`src/rtl/calc_entry_fsm_pkg.sv`:
```
// Shared definitions for the calculator entry block.
// Holds the sizing constants, state and operator encodings, the signed-magnitude
// display payload, and the decimal digit-append helper used by the entry datapath.
package calc_entry_fsm_pkg;

    localparam int unsigned DIGITS = 4;
    localparam int unsigned W      = 14;

    function automatic int unsigned pow10(input int unsigned n);
        int unsigned p;
        p = 1;
        for (int unsigned i = 0; i < n; i++) begin
            p = p * 10;
        end
        return p;
    endfunction

    localparam int unsigned MAX_VAL = pow10(DIGITS) - 1;
    localparam int unsigned CNT_W   = $clog2(DIGITS + 1);
    localparam int unsigned STEP_W  = $clog2(W + 1);
    // Signed evaluation width: holds the full product and the sum of two maximal operands.
    localparam int unsigned RW      = 2 * W + 2;

    typedef enum logic [2:0] {
        ST_ENTER_A = 3'd0,
        ST_OP_WAIT = 3'd1,
        ST_ENTER_B = 3'd2,
        ST_COMPUTE = 3'd3,
        ST_DIV     = 3'd4,
        ST_RESULT  = 3'd5,
        ST_ERR     = 3'd6
    } state_e;

    typedef enum logic [1:0] {
        OP_ADD = 2'd0,
        OP_SUB = 2'd1,
        OP_MUL = 2'd2,
        OP_DIV = 2'd3
    } op_e;

    typedef struct packed {
        logic         neg;
        logic [W-1:0] mag;
    } smag_t;

    // v*10 + d; callers guarantee the operand stays below 10^DIGITS.
    function automatic logic [W-1:0] dec_append(input logic [W-1:0] v, input logic [3:0] d);
        return v * W'(10) + W'(d);
    endfunction

endpackage

```
`src/rtl/calc_entry_fsm_divider.sv`:
```
// Restoring unsigned divider, one quotient bit per cycle, W iterations.
// Ports:
//   clk_i, rst_ni   clock, async active-low reset
//   start_i         load operands and begin iterating
//   dividend_i      W-bit dividend
//   divisor_i       W-bit divisor (caller never starts with zero)
//   quotient_o      W-bit quotient, valid when done_o pulses
//   done_o          one-cycle pulse after the last iteration
module calc_entry_fsm_divider
    import calc_entry_fsm_pkg::*;
(
    input  logic         clk_i,
    input  logic         rst_ni,
    input  logic         start_i,
    input  logic [W-1:0] dividend_i,
    input  logic [W-1:0] divisor_i,
    output logic [W-1:0] quotient_o,
    output logic         done_o
);

    logic [W-1:0]      rem_q;
    logic [W-1:0]      quo_q;
    logic [W-1:0]      dvs_q;
    logic [STEP_W-1:0] cnt_q;
    logic              busy_q;
    logic              done_q;
    logic [W:0]        trial;
    logic              fits;

    // Shift the next dividend bit into the partial remainder and try a subtract.
    assign trial = {rem_q, quo_q[W-1]};
    assign fits  = trial >= {1'b0, dvs_q};

    always_ff @(posedge clk_i or negedge rst_ni) begin
        if (!rst_ni) begin
            rem_q  <= '0;
            quo_q  <= '0;
            dvs_q  <= '0;
            cnt_q  <= '0;
            busy_q <= 1'b0;
            done_q <= 1'b0;
        end else begin
            done_q <= 1'b0;
            if (start_i) begin
                rem_q  <= '0;
                quo_q  <= dividend_i;
                dvs_q  <= divisor_i;
                cnt_q  <= STEP_W'(W);
                busy_q <= 1'b1;
            end else if (busy_q) begin
                rem_q <= fits ? W'(trial - {1'b0, dvs_q}) : W'(trial);
                quo_q <= {quo_q[W-2:0], fits};
                cnt_q <= cnt_q - STEP_W'(1);
                if (cnt_q == STEP_W'(1)) begin
                    busy_q <= 1'b0;
                    done_q <= 1'b1;
                end
            end
        end
    end

    assign quotient_o = quo_q;
    assign done_o     = done_q;

endmodule

```
`src/rtl/calc_entry_fsm.sv`:
```
// Calculator key-entry FSM: builds operand A, operator and operand B from
// keypad level flags, evaluates A op B in signed decimal and drives the display.
// Ports:
//   clk_i, rst_ni               clock, async active-low reset
//   is_num_i/is_op_i/is_eq_i    key level flags from the scanner
//   num_val_i, op_val_i         digit value / operator code
//   disp_val_o, disp_neg_o      display magnitude and sign
//   err_o                       overflow or divide by zero
//   busy_o                      evaluating; key events are dropped
//   result_valid_o              one-cycle pulse when a result is displayed
//   state_dbg_o                 current state encoding
module calc_entry_fsm
    import calc_entry_fsm_pkg::*;
(
    input  logic         clk_i,
    input  logic         rst_ni,
    input  logic         is_num_i,
    input  logic         is_op_i,
    input  logic         is_eq_i,
    input  logic [3:0]   num_val_i,
    input  logic [1:0]   op_val_i,
    output logic [W-1:0] disp_val_o,
    output logic         disp_neg_o,
    output logic         err_o,
    output logic         busy_o,
    output logic         result_valid_o,
    output logic [2:0]   state_dbg_o
);

    state_e             state_q, state_d;
    smag_t              a_q, a_d;
    logic [W-1:0]       b_q, b_d;
    op_e                op_q, op_d;
    logic [CNT_W-1:0]   cnt_q, cnt_d;
    smag_t              disp_q, disp_d;
    logic               rv_q, rv_d;
    logic               prev_q, busy_q, err_q;

    logic               key_any, in_busy, key_ev;
    logic               ev_eq, ev_op, ev_num;
    logic               room, b_zero, overflow;
    smag_t              digit_sm, alu_res, div_res;
    logic               div_start, div_done;
    logic [W-1:0]       div_quo;
    logic signed [RW-1:0] a_s, b_s, res_s;
    logic [RW-1:0]      res_mag;

    // Key event = rising edge of any flag; eq beats op beats digit.
    assign key_any  = is_num_i | is_op_i | is_eq_i;
    assign in_busy  = (state_q == ST_COMPUTE) || (state_q == ST_DIV);
    assign key_ev   = key_any & ~prev_q & ~in_busy;
    assign ev_eq    = key_ev & is_eq_i;
    assign ev_op    = key_ev & ~is_eq_i & is_op_i;
    assign ev_num   = key_ev & ~is_eq_i & ~is_op_i & is_num_i & (num_val_i <= 4'd9);
    assign room     = cnt_q < CNT_W'(DIGITS);
    assign b_zero   = (b_q == '0);
    assign digit_sm = {1'b0, W'(num_val_i)};

    // Signed add/sub/mul and signed-magnitude formatting of the result.
    always_comb begin
        a_s = RW'(a_q.mag);
        if (a_q.neg) begin
            a_s = -a_s;
        end
        b_s = RW'(b_q);
        case (op_q)
            OP_SUB:  res_s = a_s - b_s;
            OP_MUL:  res_s = a_s * b_s;
            default: res_s = a_s + b_s;
        endcase
        res_mag  = res_s[RW-1] ? RW'(-res_s) : RW'(res_s);
        overflow = res_mag > RW'(MAX_VAL);
        alu_res  = '{neg: res_s[RW-1], mag: res_mag[W-1:0]};
    end

    // Quotient sign follows A (B is always typed, hence positive); zero is never negative.
    assign div_res = '{neg: a_q.neg & (div_quo != '0), mag: div_quo};

    calc_entry_fsm_divider u_div (
        .clk_i      (clk_i),
        .rst_ni     (rst_ni),
        .start_i    (div_start),
        .dividend_i (a_q.mag),
        .divisor_i  (b_q),
        .quotient_o (div_quo),
        .done_o     (div_done)
    );

    // State register.
    always_ff @(posedge clk_i or negedge rst_ni) begin
        if (!rst_ni) begin
            state_q <= ST_ENTER_A;
        end else begin
            state_q <= state_d;
        end
    end

    // Next-state logic.
    always_comb begin
        state_d = state_q;
        case (state_q)
            ST_ENTER_A: begin
                if (ev_eq) begin
                    state_d = ST_RESULT;
                end else if (ev_op) begin
                    state_d = ST_OP_WAIT;
                end
            end
            ST_OP_WAIT: begin
                if (ev_num) begin
                    state_d = ST_ENTER_B;
                end
            end
            ST_ENTER_B: begin
                if (ev_eq) begin
                    state_d = (op_q == OP_DIV) ? ST_DIV : ST_COMPUTE;
                end
            end
            ST_COMPUTE: state_d = overflow ? ST_ERR : ST_RESULT;
            ST_DIV: begin
                if (b_zero) begin
                    state_d = ST_ERR;
                end else if (div_done) begin
                    state_d = ST_RESULT;
                end
            end
            ST_RESULT: begin
                if (ev_num) begin
                    state_d = ST_ENTER_A;
                end else if (ev_op) begin
                    state_d = ST_OP_WAIT;
                end
            end
            ST_ERR: begin
                if (ev_num) begin
                    state_d = ST_ENTER_A;
                end
            end
            default: state_d = ST_ENTER_A;
        endcase
    end

    // Datapath and output next values.
    always_comb begin
        a_d       = a_q;
        b_d       = b_q;
        op_d      = op_q;
        cnt_d     = cnt_q;
        disp_d    = disp_q;
        rv_d      = 1'b0;
        div_start = 1'b0;
        case (state_q)
            ST_ENTER_A: begin
                if (ev_eq) begin
                    disp_d = a_q;
                    rv_d   = 1'b1;
                end else if (ev_op) begin
                    op_d  = op_e'(op_val_i);
                    cnt_d = '0;
                end else if (ev_num && room) begin
                    a_d    = '{neg: 1'b0, mag: dec_append(a_q.mag, num_val_i)};
                    cnt_d  = cnt_q + CNT_W'(1);
                    disp_d = a_d;
                end
            end
            ST_OP_WAIT: begin
                if (ev_op) begin
                    op_d = op_e'(op_val_i);
                end else if (ev_num) begin
                    b_d    = W'(num_val_i);
                    cnt_d  = CNT_W'(1);
                    disp_d = digit_sm;
                end
            end
            ST_ENTER_B: begin
                if (ev_eq) begin
                    div_start = (op_q == OP_DIV) && !b_zero;
                end else if (ev_num && room) begin
                    b_d    = dec_append(b_q, num_val_i);
                    cnt_d  = cnt_q + CNT_W'(1);
                    disp_d = '{neg: 1'b0, mag: b_d};
                end
            end
            ST_COMPUTE: begin
                if (overflow) begin
                    disp_d = '0;
                end else begin
                    disp_d = alu_res;
                    rv_d   = 1'b1;
                end
            end
            ST_DIV: begin
                if (b_zero) begin
                    disp_d = '0;
                end else if (div_done) begin
                    disp_d = div_res;
                    rv_d   = 1'b1;
                end
            end
            ST_RESULT, ST_ERR: begin
                if (ev_num) begin
                    a_d    = digit_sm;
                    b_d    = '0;
                    op_d   = OP_ADD;
                    cnt_d  = CNT_W'(1);
                    disp_d = digit_sm;
                end else if (ev_op && (state_q == ST_RESULT)) begin
                    a_d   = disp_q;
                    op_d  = op_e'(op_val_i);
                    cnt_d = '0;
                end
            end
            default: ;
        endcase
    end

    // Datapath and output registers.
    always_ff @(posedge clk_i or negedge rst_ni) begin
        if (!rst_ni) begin
            a_q    <= '0;
            b_q    <= '0;
            op_q   <= OP_ADD;
            cnt_q  <= '0;
            disp_q <= '0;
            rv_q   <= 1'b0;
            prev_q <= 1'b0;
            busy_q <= 1'b0;
            err_q  <= 1'b0;
        end else begin
            a_q    <= a_d;
            b_q    <= b_d;
            op_q   <= op_d;
            cnt_q  <= cnt_d;
            disp_q <= disp_d;
            rv_q   <= rv_d;
            prev_q <= key_any;
            busy_q <= (state_d == ST_COMPUTE) || (state_d == ST_DIV);
            err_q  <= (state_d == ST_ERR);
        end
    end

    assign disp_val_o     = disp_q.mag;
    assign disp_neg_o     = disp_q.neg;
    assign err_o          = err_q;
    assign busy_o         = busy_q;
    assign result_valid_o = rv_q;
    assign state_dbg_o    = state_q;

endmodule

```
`config.mk`:
```
export PLATFORM = asap7
export DESIGN_NAME = calc_entry_fsm
export DESIGN_NICKNAME = d
export VERILOG_FILES = /design/src/rtl/calc_entry_fsm_pkg.sv /design/src/rtl/calc_entry_fsm_divider.sv /design/src/rtl/calc_entry_fsm.sv
export SDC_FILE = /design/constraint.sdc
export NUM_CORES = 1
export LEC_CHECK = 0
export BUFFER_PORTS_ARGS = -buffer_cell BUFx4_ASAP7_75t_R
export CAP_MARGIN = 30
export CORE_MARGIN = 1
export CORE_UTILIZATION = 65
export CORNER = BC
export DETAILED_ROUTE_END_ITERATION = 10
export HOLD_SLACK_MARGIN = 2.0
export MAX_ROUTING_LAYER = M5
export PLACE_DENSITY_LB_ADDON = 0.05
export SLEW_MARGIN = 20
export SYNTH_ARGS = -nofsm -noshare
export SYNTH_HDL_FRONTEND = slang
export SYNTH_HIERARCHICAL = 1
export SYNTH_MINIMUM_KEEP_SIZE = 0
export SYNTH_SLANG_ARGS = --single-unit
export TNS_END_PERCENT = 5
```
`constraint.sdc`:
```
# times in ps, capacitances in fF
create_clock -name clk_i -period 1310 [get_ports clk_i]
set_input_delay 65.5 -clock clk_i [delete_from_list [all_inputs] [get_ports clk_i]]
set_output_delay 65.5 -clock clk_i [all_outputs]
set_load 1 [all_outputs]
```
Word level (Yosys, flattened, before mapping)
Cells that the tools add are included.
Cells by class
  add/subtract/negate cells: 9
  multipliers: 3
  divide/modulo/power cells: 0
  $lt $le $gt $ge: 4
  eq/ne operators: 25
  shift operators: 0
  mux-type cells: 69
  bitwise operators: 15
  reductions and logical operators: 21
Operators by type and width (number)
  15-bit two-way mux: 13
  14-bit two-way mux: 10
  15-bit one-hot mux with 6 select lines: 1
  30-bit two-way mux: 2
  30-bit one-hot mux with 2 select lines: 1
  3-bit two-way mux: 17
  14-bit one-hot mux with 3 select lines: 1
  30-bit by 15-bit adder with 30-bit output: 1
  30-bit by 14-bit > comparator with 1-bit output (second input constant): 1
  30-bit by 15-bit multiplier with 30-bit output: 1
  14-bit negation with 30-bit output: 1
  30-bit negation: 1
  15-bit one-hot mux with 2 select lines: 1
  30-bit by 15-bit subtractor with 30-bit output: 1
  14-bit by 4-bit adder with 14-bit output: 2
  14-bit by 3-bit multiplier with 13-bit output (second input constant): 2
  3-bit one-hot mux with 7 select lines: 1
  2-bit != test (second input constant): 8
  3-bit == test (second input constant): 5
  15-bit by 14-bit >= comparator with 1-bit output: 1
  14-bit zero test: 1
  14-bit nonzero test: 1
  14-bit subtractor: 1
  1-bit two-way mux: 12
  32 further kinds: 60
Storage, ports and cells
  flip-flop bits (word level): 104
  latch bits: 0
  memory bits (writable): 0
  bits in read-only memories: 0
  bits of input ports: 11
  output and inout port bits: 21
  memories: 0

Longest topological paths before layout
Gate-level depths: netlist of the first run.
  depth after elaboration: 13
  depth in mapped cells: 40
  mapped depth without buffers: 37

By module
The synthesis of the first run kept the hierarchy.
Modules (own cells, without submodules)
  calc_entry_fsm: times used 1, cells an instance 2243, area each 251.170 µm²
  calc_entry_fsm_divider: times used 1, cells an instance 350, area each 48.070 µm²

Worst setup path after synthesis of the first run
No wires, ideal clock.
  path kind: register -> register
  from: register a_q[1] (netlist bit)
  to: register disp_q, in the netlist disp_val_o[1]
  arrival: 955.5 ps
  setup slack: 339.9 ps
  cell stages (with the launch flop): 34
  buffers on the path: 4
  period minus slack after synthesis: 970.1 ps
  path through: DFFASRHQNx1 > BUFx4f > AND5x2 > AND4x1 > AO21x1 > BUFx2 > NOR2x1 > FAx1 > BUFx2 > XOR2x2 > XOR2x2 > INVx1 > FAx1 > INVx1 > FAx1 > INVx1 > FAx1 > INVx1 > FAx1 > OR3x1 > AND2x2 > OR3x1 > MAJx2 > OR3x1 > OA211x2 > AND2x2 > OR2x2 > OR5x1 > AO32x1 > NAND2x1 > AND5x2 > BUFx6f > AND3x1 > OA21x2
On the way
  cells in the longest elaborated chain, start to end: 9
  elaborated cells between the ends (all ways): 12
  classes of those cells: add/sub (4); mul (1); order compare (1); mux (6)
Ends and longest elaborated chain
  start: declaration: line calc_entry_fsm.sv:31  | smag_t a_q, a_d;
  start signal: assignment: line calc_entry_fsm.sv:220  | a_q <= '0;
  start signal: assignment: line calc_entry_fsm.sv:230  | a_q <= a_d;
  14-bit negation with 30-bit output: line calc_entry_fsm.sv:63  | a_s = -a_s;
  30-bit two-way mux: line calc_entry_fsm.sv:62  | if (a_q.neg) begin
  30-bit by 15-bit multiplier with 30-bit output, or another cell as far along: line calc_entry_fsm.sv:68  | OP_MUL: res_s = a_s * b_s;
  30-bit one-hot mux with 2 select lines: line calc_entry_fsm.sv:66  | case (op_q)
  30-bit negation: line calc_entry_fsm.sv:71  | res_mag = res_s[RW-1] ? RW'(-res_s) : RW'(res_s);
  30-bit two-way mux: line calc_entry_fsm.sv:71
  30-bit by 14-bit > comparator with 1-bit output: line calc_entry_fsm.sv:72  | overflow = res_mag > RW'(MAX_VAL);
  15-bit two-way mux: line calc_entry_fsm.sv:185  | if (overflow) begin
  15-bit one-hot mux with 6 select lines (*): line calc_entry_fsm.sv:152  | case (state_q)
  end signal: assignment: line calc_entry_fsm.sv:234  | disp_q <= disp_d;
  end: declaration: line calc_entry_fsm.sv:35  | smag_t disp_q, disp_d;
Mark *: on every way between the ends. The rest lies on a longest branch, timed or not.
A chain may end at the register's enable or synchronous reset.

Final worst setup path of the first run
  from: register a_q[2] (netlist bit)
  to: register busy_q (netlist: busy_o)
On the way
  cells in the longest elaborated chain, start to end: 11
  elaborated cells between the ends (all ways): 14
  classes of those cells: add/sub (4); mul (1); order compare (1); eq/ne (2); mux (5); reduce/logical (1)
Ends and longest elaborated chain
  14-bit negation with 30-bit output: line calc_entry_fsm.sv:63
  30-bit two-way mux (*): line calc_entry_fsm.sv:62
  30-bit by 15-bit multiplier with 30-bit output, or another cell as far along: line calc_entry_fsm.sv:68
  30-bit one-hot mux with 2 select lines (*): line calc_entry_fsm.sv:66
  30-bit negation: line calc_entry_fsm.sv:71
  30-bit two-way mux (*): line calc_entry_fsm.sv:71
  30-bit by 14-bit > comparator with 1-bit output (*): line calc_entry_fsm.sv:72
  2-bit two-way mux (*): line calc_entry_fsm.sv:119  | ST_COMPUTE: state_d = overflow ? ST_ERR : ST_RESULT;
  3-bit one-hot mux with 7 select lines (*): line calc_entry_fsm.sv:101  | case (state_q)
  3-bit by 2-bit == test with 1-bit output or 3-bit == test (tied branches): line calc_entry_fsm.sv:237  | busy_q <= (state_d == ST_COMPUTE) || (state_d == ST_DIV);
  1-bit logical OR (*): line calc_entry_fsm.sv:237
  end signal: assignment: line calc_entry_fsm.sv:237
  end: declaration: line calc_entry_fsm.sv:37  | logic prev_q, busy_q, err_q;
Marks and branches as above.

==> results of run 1 <==
[per-layer routing]
| layer | vias up | global-route usage, % |
|---|---|---|
| M1 | 7922 | - |
| M2 | 13000 | 36.5 |
| M3 | 1944 | 34.6 |
| M4 | 140 | 4.37 |
| M5 | 0 | 1.96 |
| M6 | 0 | - |
| M7 | - | - |
[through the flow]
| stage | utilization [%] | cells | worst slack [ps] |
|---|---|---|---|
| final | 66.5 | 2763 | 118 |
| after global routing | 66.5 | 2763 | 86.8 |
| after CTS | 66.5 | 2762 | 129 |
| after detailed placement | 65.9 | 2746 | 134 |
| after global placement | 65.9 | 2746 | 154 |
| after floorplan | - | 2695 | 340 |
[registers in the layout, summed over array words and instances, names as in the netlist, 2 cells and up]
signal and count:
u_div/dvs_q 14, op_q 2, cnt_q 3, a_q 15
disp_val_o 14, u_div/quotient_o 14, b_q 14, u_div/cnt_q 4
state_dbg_o 3, u_div/rem_q 14
[worst max-delay path, delay by kind of cell, from the launching register on]
kind                       cells  cell delay, ps
and+or+nand+nor               12             364
buffers and inverters          5             110
adders and majority gates      6             353
xor gates and xnor gates       2              76
AOI/OAI and AO/OA              5             163
DFF                            1              80
[cells by family after synthesis]
logic type                 synth area share (%)
and+or+nand+nor                            25.9
buffers and inverters                      10.7
AOI/OAI and AO/OA                          20.5
xor gates and xnor gates                   13.7
adders and majority gates                  15.9
DFF                                        13.2
other                                    0.0292
[path summary, 6_finish.rpt]
| check | start | to | slack, ps | depth (start not counted) |
|---|---|---|---|---|
| max | a_q[2] | busy_o | 118 | 30 |
| min | rst_ni | u_div/rem_q[6] | 35 | 1 |
| max reg2reg | a_q[2] | busy_o | 118 | 30 |
| min reg2reg | a_q[13] | a_q[13] | 50 | 1 |
| max in group asynchronous | rst_ni | disp_val_o[3] | 1193 | 2 |
| min in group clk_i | is_op_i | prev_q | 45 | 2 |
[layout by cell type (no fill, tap or decap), types with 76 or more instances in the layout]
cell                     synthesis  final
FAx1_ASAP7_75t_R               208    208
TIEHIx1_ASAP7_75t_R              2    104
AO21x1_ASAP7_75t_R             154    154
INVx1_ASAP7_75t_R              456    456
NAND2x1_ASAP7_75t_R            128    128
AND3x1_ASAP7_75t_R             107    107
DFFASRHQNx1_ASAP7_75t_R        104    104
OR3x1_ASAP7_75t_R               76     76
AND2x2_ASAP7_75t_R             169    169
NOR2x1_ASAP7_75t_R             180    180
OA21x2_ASAP7_75t_R              89     89
XNOR2x2_ASAP7_75t_R            188    188
[layout make-up]
cell class              instances  area share, %
repair buffers                 46           1.55
clock buffers                  15          0.783
multi-input cells            1876           75.0
flip-flops and latches        104           13.0
tie cells                     104           1.50
inverters                     459           6.64
clock inverters                 1         0.0336
well taps                     158           1.52
==> results.md, run 1 <==
- The total number of clock tree sinks is 104.
- The starting utilization of the core area is 65.6%.
- The final cycle utilization of the critical path is 91.0%.
- The antenna diode count is 0.
- The post-route antenna net violation count is 0.
- The post-route netlist has 30.5% of its cells at a drive strength greater than 1.
- Across the routed clock network, the largest skew measured is 4.04 ps.
- The clock tree root driver cell is BUFx8_ASAP7_75t_R.
- The number of top-level design ports is 32.
- Counting flops and latches in the post-synthesis netlist gives 104.
- Relative to the synthesized area, the layout overhead comes to 1.44%.
- The width of the chip is 23.5 µm.
- For this block, wires on M2 add up to 2.39 mm.
- The category of the most critical setup path is flop to flop.
- The net count of the finished layout is 2819.
- Once the clock tree was built, the setup fixing pass inserted 0 buffers.
- The number of global-route vias before repair came to 20800.
- After detailed routing, the average wire length per cell comes to 2.68 µm.
- The count of instances resized after the clock tree is built is 0.
- The synthesized netlist occupies a cell area of 299 µm².
- Setup repair after global routing left no endpoint under its margin.
- Detailed routing inserted a total of 23000 vias.
- In this run the core area contains 79 standard-cell rows.
- The routed design uses 1.03 mm of M4 wire.
- The total number of H-tree levels is 3.
- The clock input transition at the sequential cells of the worst setup and hold paths is 15 ps.
- The sequential-to-total area share from yosys stat is 13.2%.
- The top routing layer in use is M5.
- The pin count of the biggest net entering global routing is 105.
- The critical path capture point type is a flop.
- The final count of hold timing violations came to 0.
- At the pin with the least slew margin, the transition time is 200 ps.
- The total wire length is 7.42 mm.
- For this run, the total global-route usage over all layers was measured as 20.8%.
- The setup-violating endpoint count in the final report is 0.
- The number of clock buffers added by TritonCTS is 9.
- For this run, the leading register cell type out of synthesis is DFFASRHQNx1_ASAP7_75t_R.
- For this run, the top clock speed supported by timing is 0.839 GHz.
- The minimum period implied by the final worst setup slack is 1192 ps.
- The number of buffer cells added on primary ports is 31.
- Summed over all nets, the half-perimeter wirelength after detailed placement is 5.63 mm.
- The clock tree from TritonCTS is built.
- The area taken by flip-flops and latches is 39.4 µm².
- Buffers inserted to repair hold after CTS numbered 0.
- By count the netlist is led by INVx1_ASAP7_75t_R (456), FAx1_ASAP7_75t_R (208), XNOR2x2_ASAP7_75t_R (188).
- After routing the design area is 304 µm².
- The first global-routing pass estimated 11.3 mm of wire.
- The tool flagged a number of max-cap violations equal to 0.
- Yosys instantiated no cell more often than INVx1_ASAP7_75t_R.
- The layout has 2585 filler cells.
- For the worst setup path, the data required time is 1340 ps.
- The flow ran to the end, and the final reports show no timing, DRC or antenna violations.
- A synthesized cell averages 0.115 µm².
- Using the TritonRoute via totals, the vias-per-cell ratio works out to 8.33.
- The post-synthesis cell type count is 53.
- The arrival time at the worst endpoint is 1222 ps.
- The longest clock path from root to sink contains 2 buffers.
- The cell type contributing the most total cell area after synthesis is FAx1_ASAP7_75t_R.
- The total negative slack is 0 ps.
- The total area inside the core boundary comes to 456 µm².
- The number of warning messages in the yosys log is 33.
- After synthesis, the largest area contributor takes up 14.2% of total cell area.
- The wire length on M3 is 3.86 mm.
- The synthesized netlist cell count is 2593.
- The overflow left after global routing is 0.
- The die covers 550 µm².
- The cell with the largest stage delay on the worst path is FAx1_ASAP7_75t_R.
- The final max-slew violation count is 0.
- In this run the cell area measured after placement is 301 µm².
- For this run, the slowest stage of the critical path takes 133 ps.
- In the routed design, unresolved DRC markers number 0.
- The critical path launch point type is a flop.
- After synthesis, the cell types taking the most area are FAx1_ASAP7_75t_R (14%), DFFASRHQNx1_ASAP7_75t_R (13%), XNOR2x2_ASAP7_75t_R (10%).
- For this run, the detailed router's first-pass iteration total came to 4.
- In this run the worst path has a maximum fanout of 18.
- The worst slew slack as a fraction of its limit is 37.6%.
- The die outline height is 23.5 µm.
- For this run, asynchronously set or reset flops after synthesis account for 100%.
- The multi-input logic area is 228 µm².
- The classification of the worst-slack hold path is primary input to async pin.
- At the later pin of the worst-skew pair, clock insertion delay measures 45 ps.
- On the final layout, the worst hold slack is 34.6 ps.
- At the end of routability-driven placement, the weighted congestion stood at 0.697.
- The number of design-rule violations left by the first detailed-router iteration is 527.
Power of run 1 is left out: the tool's default activity adds up to more than one toggle a clock period on the data nets, which glitch-free logic cannot reach.
==> run 2: changes to the inputs <==
Settings changed: CORE_UTILIZATION 65 to 59, MAX_ROUTING_LAYER M5 to unset.
Clock period 1310 ps to 983 ps, I/O delays scaled along.
==> results.md, run 2 (same netlist as run 1, synthesis figures left out) <==
- The clock tree from TritonCTS is built (unchanged).
- The delay of the slowest cell on the worst path is 53 ps (was 133 ps).
- The total number of clock tree sinks came to 104 (unchanged).
- The cell with the largest stage delay on the worst path is DFFASRHQNx1_ASAP7_75t_R (was FAx1_ASAP7_75t_R).
- The total DRC errors in the routed layout was 0 (unchanged).
- The later-pin clock latency in the skew report is 45 ps (about the same).
- The flip-flop count of the largest register, all copies and words added is 15 (unchanged).
- The number of top-level design ports was 32 (unchanged).
- The critical path capture point type was a flop (unchanged).
- The fraction of final layout cells sized beyond drive strength 1 is 32.6% (was 30.5%).
- The setup-violating endpoint count in the final report was 0 (unchanged).
- The relative area change from synthesis to final layout is 4.02% (was 1.44%).
- The category of the most critical setup path is flop to flop (unchanged).
- Most frequent cells in the layout: INVx1_ASAP7_75t_R (456), FAx1_ASAP7_75t_R (208), XNOR2x2_ASAP7_75t_R (188) (unchanged).
- The worst hold slack is 17.9 ps (was 34.6 ps).
- The routed wirelength normalized by instance count is 2.66 µm (was 2.68 µm).
- The classification of the worst-slack hold path is primary input to async pin (unchanged).
- The final count of hold timing violations is 0 (unchanged).
- The critical path launch point type is a flop (unchanged).
- The routability-driven placement congestion ratio is 0.625 (was 0.697).
- The cell that appears most often on the critical path is FAx1_ASAP7_75t_R.
- The clock tree root driver cell is BUFx8_ASAP7_75t_R (unchanged).
- The area of the core came to 503 µm² (was 456 µm²).
- The via count of the routed design is 23400 (was 23000).
- The wire length of the first global-routing pass is 11.4 mm (was 11.3 mm).
- The number of non-filler instances in the completed layout is 2850 (was 2763).
- The final cycle utilization of the critical path is 97.7% (was 91.0%).
- The final max-slew violation count is 0 (unchanged).
- The number of design-rule violations left by the first detailed-router iteration was 547 (was 527).
- The standard-cell row count is 83 (was 79).
- The final non-filler cell area came to 311 µm² (was 304 µm²).
- The worst slew slack as a fraction of its limit is 40.0% (was 37.6%).
- The global-route usage over all layers is 14.8% (was 20.8%).
- The via-per-instance ratio was 8.21 (was 8.33).
- The worst-margin pin slew was 192 ps (was 200 ps).
- The total wire length came to 7.58 mm (was 7.42 mm).
- The width of the chip came to 24.5 µm (was 23.5 µm).
- The clock input transition at the sequential cells of the worst setup and hold paths is 16 ps (was 15 ps).
- The number of buffers between clock root and the deepest sink is 2 (unchanged).
- The cell area after placement came to 306 µm² (was 301 µm²).
- The quantity of hold-fixing buffers added after cts is 0 (unchanged).
- The number of global-route vias before repair came to 20900 (was 20800).
- The pin count of the biggest net entering global routing is 105 (unchanged).
- The starting utilization of the core area is 59.4% (was 65.6%).
- The number of buffer cells added on primary ports came to 31 (unchanged).
- The number of placed instances, taps included is 2809 (was 2746).
- The die outline height is 24.5 µm (was 23.5 µm).
- The endpoint required time on the critical path is 1014 ps (was 1340 ps).
- The post-route antenna net violation count is 0 (unchanged).
- The leading cell type in the layout, fill and taps excluded is INVx1_ASAP7_75t_R (unchanged).
- The minimum period implied by the final worst setup slack is 961 ps (was 1192 ps).
- The total die area is 601 µm² (was 550 µm²).
- The top fanout value on the critical path is 17 (was 18).
- The arrival time at the worst endpoint is 992 ps (was 1222 ps).
- The top achievable clock speed was 1.04 GHz (was 0.839 GHz).
- The antenna diode count was 0 (unchanged).
- The number of optimization iterations in the first detailed-route pass came to 4 (unchanged).
- The overflow left after global routing was 0 (unchanged).
- The HPWL after detailed placement is 5.91 mm (was 5.63 mm).
- The count of maximum capacitance violations is 0 (unchanged).
- The worst clock skew is 3.57 ps (was 4.04 ps).
- The register name with the most flops is a_q (unchanged).
- The net count of the finished layout was 2898 (was 2819).
- The total number of H-tree levels came to 3 (unchanged).
- The number of buffers created by CTS is 9 (unchanged).
- Result of the run: completed (unchanged).
==> run 2: cell count changes in the layout (fill, tap and decap cells not counted) <==
cell	change
AND5x1_ASAP7_75t_R	+1
BUFx10_ASAP7_75t_R	+1
BUFx4_ASAP7_75t_R	+1
BUFx2_ASAP7_75t_R	-2
BUFx3_ASAP7_75t_R	+72
INVx3_ASAP7_75t_R	+1
BUFx6f_ASAP7_75t_R	+4
INVx5_ASAP7_75t_R	-1
AO32x2_ASAP7_75t_R	+1
BUFx8_ASAP7_75t_R	+2
AO32x1_ASAP7_75t_R	-1
==> run 2: path summary, 6_finish.rpt <==
check                           startpoint              to  slack, ps  cells after the start
worst max register to register      a_q[0]   disp_val_o[8]         22                     37
min in group clk_i                is_num_i          prev_q         29                      2
worst min register to register     a_q[13]         a_q[13]         50                      1
max in group asynchronous           rst_ni   disp_val_o[1]        871                      2
worst max-delay path                a_q[0]   disp_val_o[8]         22                     37
worst min-delay path                rst_ni  u_div/rem_q[6]         18                      1
==> run 2: per-stage QoR <==
stage / util, % / setup TNS, ps / setup slack, ps
6_report: 61.8 / 0 / 22.1
3_5_place_dp: 60.8 / -2.81 / -2.81
2_1_floorplan: - / 0 / 12.9
3_3_place_gp: 60.8 / 0 / 14.3
4_1_cts: 61.4 / 0 / 4.14
5_1_grt: 61.8 / -0.475 / -0.475
==> run 2: final cells by class <==
| cell class | count | area [µm²] |
|---|---|---|
| Inverter | 459 | 20.2 |
| Clock inverter | 1 | 0.0729 |
| Tie cell | 104 | 4.55 |
| Clock buffer | 15 | 2.58 |
| Fill cell | 2889 | 192 |
| Tap cell | 166 | 4.84 |
| Multi-Input combinational cell | 1877 | 228 |
| Timing Repair Buffer | 124 | 11.9 |
| Sequential cell | 104 | 39.4 |
==> run 2: worst max-delay path, delay by kind of cell (launching register included) <==
kind / cells / cell delay, ps
DFF: 1 / 53
AOI/OAI and AO/OA: 6 / 136
xor gates and xnor gates: 4 / 115
and+or+nand+nor: 11 / 287
adders and majority gates: 8 / 210
buffers and inverters: 8 / 126
==> run 2: what timing repair did <==
item,CTS,global route
setup buffers,4,18
gates cloned,0,2
endpoints found under the setup margin,2,20
gates resized for setup,2,4
pin swaps,3,13
endpoints found under the hold margin,0,0
==> run 2: per-layer routing <==
metal	vias up	wire length, µm	global-route usage [%]
M7	-	0	0
M1	8087	-	-
M2	13400	2550	34.5
M6	0	0	0
M5	0	143	1.96
M3	1754	3970	31.9
M4	130	920	3.34
Power of run 2 is left out for the same reason.
==> run 3: changes to the inputs <==
Settings changed: CORE_ASPECT_RATIO set to 1.1, HOLD_SLACK_MARGIN 2.0 to unset, SYNTH_HIERARCHICAL 1 to unset, SYNTH_MINIMUM_KEEP_SIZE 0 to unset.
==> results.md, run 3 <==
- Result of the run: completed (unchanged).
- The HPWL after detailed placement is 5.87 mm (was 5.91 mm).
- The post-route antenna net violation count is 0 (unchanged).
- The number of flip-flops and latches in the synthesized netlist came to 104 (unchanged).
- The number of buffer cells added on primary ports was 31 (unchanged).
- The final count of hold timing violations is 0 (unchanged).
- The library cell with the highest instance count after synthesis is INVx1_ASAP7_75t_R (unchanged).
- The cell type contributing the most total cell area after synthesis is FAx1_ASAP7_75t_R (unchanged).
- The post-synthesis instance area was 291 µm² (was 299 µm²).
- The total DRC errors in the routed layout is 0 (unchanged).
- The number of buffers between clock root and the deepest sink was 2 (unchanged).
- The global-route track usage on M3 is 32.0% (was 31.9%).
- The arrival time at the worst endpoint came to 994 ps (was 992 ps).
- Setup repair after global routing could not meet its margin everywhere.
- The worst setup slack for register-to-register paths is 21 ps (was 22 ps).
- The number of global-route vias before repair is 20100 (was 20900).
- The number of design-rule violations left by the first detailed-router iteration was 636 (was 547).
- The number of top-level design ports is 32 (unchanged).
- The area of the core came to 485 µm² (was 503 µm²).
- The total wire length is 7.40 mm (was 7.58 mm).
- The top achievable clock speed is 1.04 GHz (about the same).
- The die outline height is 25.3 µm (was 24.5 µm).
- The layer carrying the most global-route usage was M2 (unchanged).
- The standard-cell row count is 85 (was 83).
- The later-pin clock latency in the skew report is 46 ps (was 45 ps).
- The sequential-to-total area share from yosys stat was 13.6% (was 13.2%).
- The final cycle utilization of the critical path was 97.9% (was 97.7%).
- Area contributors post-synth: FAx1_ASAP7_75t_R (15%), DFFASRHQNx1_ASAP7_75t_R (14%), XNOR2x2_ASAP7_75t_R (10%) (was FAx1_ASAP7_75t_R (14%), DFFASRHQNx1_ASAP7_75t_R (13%), XNOR2x2_ASAP7_75t_R (10%)).
- The average instance area after synthesis is 0.116 µm² (was 0.115 µm²).
- The worst-margin pin slew is 202 ps (was 192 ps).
- The delay of the slowest cell on the worst path is 87 ps (was 53 ps).
- The beginning of the worst register-to-register path is a_q[2] (was a_q[0]).
- The critical path launch point type is a flop (unchanged).
- The filler cell count in the final layout was 2790 (was 2889).
- The category of the most critical setup path is flop to flop (unchanged).
- The worst clock skew is 4.48 ps (was 3.57 ps).
- The clock input transition at the sequential cells of the worst setup and hold paths is 17 ps (was 16 ps).
- The width of the chip is 23.2 µm (was 24.5 µm).
- The minimum period implied by the final worst setup slack was 962 ps (was 961 ps).
- The post-layout utilization of the core is 63.1% (was 61.8%).
- Most frequent cells in the layout: INVx1_ASAP7_75t_R (444), NOR2x1_ASAP7_75t_R (219), FAx1_ASAP7_75t_R (211) (was INVx1_ASAP7_75t_R (456), FAx1_ASAP7_75t_R (208), XNOR2x2_ASAP7_75t_R (188)).
- The top fanout value on the critical path is 11 (was 17).
- The leading cell type in the layout, fill and taps excluded was INVx1_ASAP7_75t_R (unchanged).
- The via-per-instance ratio is 8.05 (was 8.21).
- The global-route usage over all layers is 15.2% (was 14.8%).
- The count of maximum capacitance violations is 0 (unchanged).
- The critical path launch point is a_q[2] (was a_q[0]).
- The most common cell type on the critical path is FAx1_ASAP7_75t_R (unchanged).
- The cell depth of the worst flop-to-flop path came to 36 (was 37).
- The register name with the most flops is a_q (unchanged).
- The number of optimization iterations in the first detailed-route pass is 6 (was 4).
- The clock tree root driver cell is BUFx8_ASAP7_75t_R (unchanged).
- The post-synthesis async set-or-reset flop share is 100% (unchanged).
- The relative area change from synthesis to final layout was 5.21% (was 4.02%).
- The setup-violating endpoint count in the final report was 0 (unchanged).
- The wire length of the first global-routing pass is 11.2 mm (was 11.4 mm).
- The global routing usage on M2 is 35.8% (was 34.5%).
- The net count of the finished layout is 2834 (was 2898).
- The total die area is 586 µm² (was 601 µm²).
- The fraction of final layout cells sized beyond drive strength 1 was 32.1% (was 32.6%).
- The flip-flop count of the largest register, all copies and words added came to 15 (unchanged).
- The classification of the worst-slack hold path is primary input to async pin (unchanged).
- The routed wirelength normalized by instance count is 2.66 µm (about the same).
- The most used flip-flop cell after synthesis is DFFASRHQNx1_ASAP7_75t_R (unchanged).
- The total number of H-tree levels is 3 (unchanged).
- The endpoint of the worst-slack reg-to-reg timing path is disp_val_o[5] (was disp_val_o[8]).
- The starting utilization of the core area is 60.0% (was 59.4%).
- The number of warning messages in the yosys log is 1 (was 33).
- The endpoint required time on the critical path came to 1015 ps (was 1014 ps).
- The wire length on M3 is 3.84 mm (was 3.97 mm).
- The antenna diode count is 0 (unchanged).
- The worst slew slack as a fraction of its limit is 36.7% (was 40.0%).
- The cell with the largest stage delay on the worst path is FAx1_ASAP7_75t_R (was DFFASRHQNx1_ASAP7_75t_R).
- The total number of clock tree sinks is 104 (unchanged).
- The pin count of the biggest net entering global routing is 105 (unchanged).
- The M2 wire length is 2.50 mm (was 2.55 mm).
- The number of buffers created by CTS was 9 (unchanged).
- The final max-slew violation count is 0 (unchanged).
- The fraction of M4 tracks used by global routing is 4.17% (was 3.34%).
- The clock tree from TritonCTS is built (unchanged).
- The synthesized netlist cell count is 2498 (was 2593).
- The routability-driven placement congestion ratio came to 0.634 (was 0.625).
- The overflow left after global routing is 0 (unchanged).
- Leading cell types by count after synthesis: INVx1_ASAP7_75t_R (446), NOR2x1_ASAP7_75t_R (220), FAx1_ASAP7_75t_R (211) (was INVx1_ASAP7_75t_R (456), FAx1_ASAP7_75t_R (208), XNOR2x2_ASAP7_75t_R (188)).
- The critical path capture point type is a flop (unchanged).
- The total M4 wirelength after detailed routing was 968 µm (was 920 µm).
- The quantity of hold-fixing buffers added after cts was 0 (unchanged).
- The endpoint of the most critical setup path is disp_val_o[5] (was disp_val_o[8]).
- The via count of the routed design is 22400 (was 23400).
- The share of the synthesized area in the top cell type was 14.8% (was 14.2%).
- The post-synthesis cell type count is 52 (was 53).
run 3: through the flow:
stage	TNS, ps	instances	hold slack (ps)	setup slack (ps)	instance area [µm²]
2_1_floorplan	0	2601	32.2	0.683	295
3_3_place_gp	-67.3	2732	44.9	-8.79	299
3_5_place_dp	-250	2732	44.4	-21.4	299
4_1_cts	0	2758	25.5	7.62	303
5_1_grt	-25.2	2787	16.2	-4.58	306
6_report	0	2787	13.2	20.5	306
run 3: worst min path at each step:
stage / from / depth (start not counted) / to / slack [ps]
final: rst_ni / 1 / u_div.rem_q[11] / 13
after CTS: is_op_i / 2 / prev_q / 25
after detailed placement: u_div.rem_q[12] / 1 / u_div.rem_q[12] / 44
after floorplan: rst_ni / 0 / a_q[0] / 32
after global routing: rst_ni / 1 / u_div.rem_q[11] / 16
after global placement: u_div.rem_q[12] / 1 / u_div.rem_q[12] / 45
run 3: logic make-up (layout without fill, tap and decap cells):
group,after synthesis,count (layout),synth area share (%)
other,1,104,0.0150
AOI/OAI and AO/OA,489,489,19.5
and+or+nand+nor,800,800,25.5
buffers and inverters,598,614,10.7
xor gates and xnor gates,249,249,13.7
adders and majority gates,257,257,16.9
DFF,104,104,13.6
run 3: layer usage:
metal  share of wire, %  vias to the layer above
M3                   52                     1749
M4                   13                      113
M7                    0                        -
M6                0.014                        0
M1                    -                     7768
M2                   34                    12800
M5                  1.2                        4
run 3: worst max-delay path, delay by kind of cell, from the launching register on:
family | cells | cell delay [ps]
buffers and inverters | 8 | 120
AND/OR/NAND/NOR | 9 | 232
adder cells (fa/ha/maj) | 6 | 240
AO/OA/AOI/OAI | 11 | 218
flip-flops | 1 | 47
XOR/XNOR | 2 | 73
run 3: cell type report:
class                           count  area (µm²)  share of cell area, %
Multi-Input combinational cell   1795         220                   72.1
Tap cell                          170        4.96                   1.62
Clock buffer                        9        1.57                  0.515
Timing Repair Buffer              148        14.4                   4.72
Inverter                          450        19.8                   6.48
Tie cell                          104        4.55                   1.49
Clock inverter                      7       0.671                  0.219
Sequential cell                   104        39.4                   12.9
run 3: repair_timing:
item | 4_1_cts | 5_1_grt
resized for setup | 0 | 18
setup buffers | 10 | 28
setup endpoints to repair | 17 | 19
pin swaps | 5 | 25
Power of run 3 is left out for the same reason.
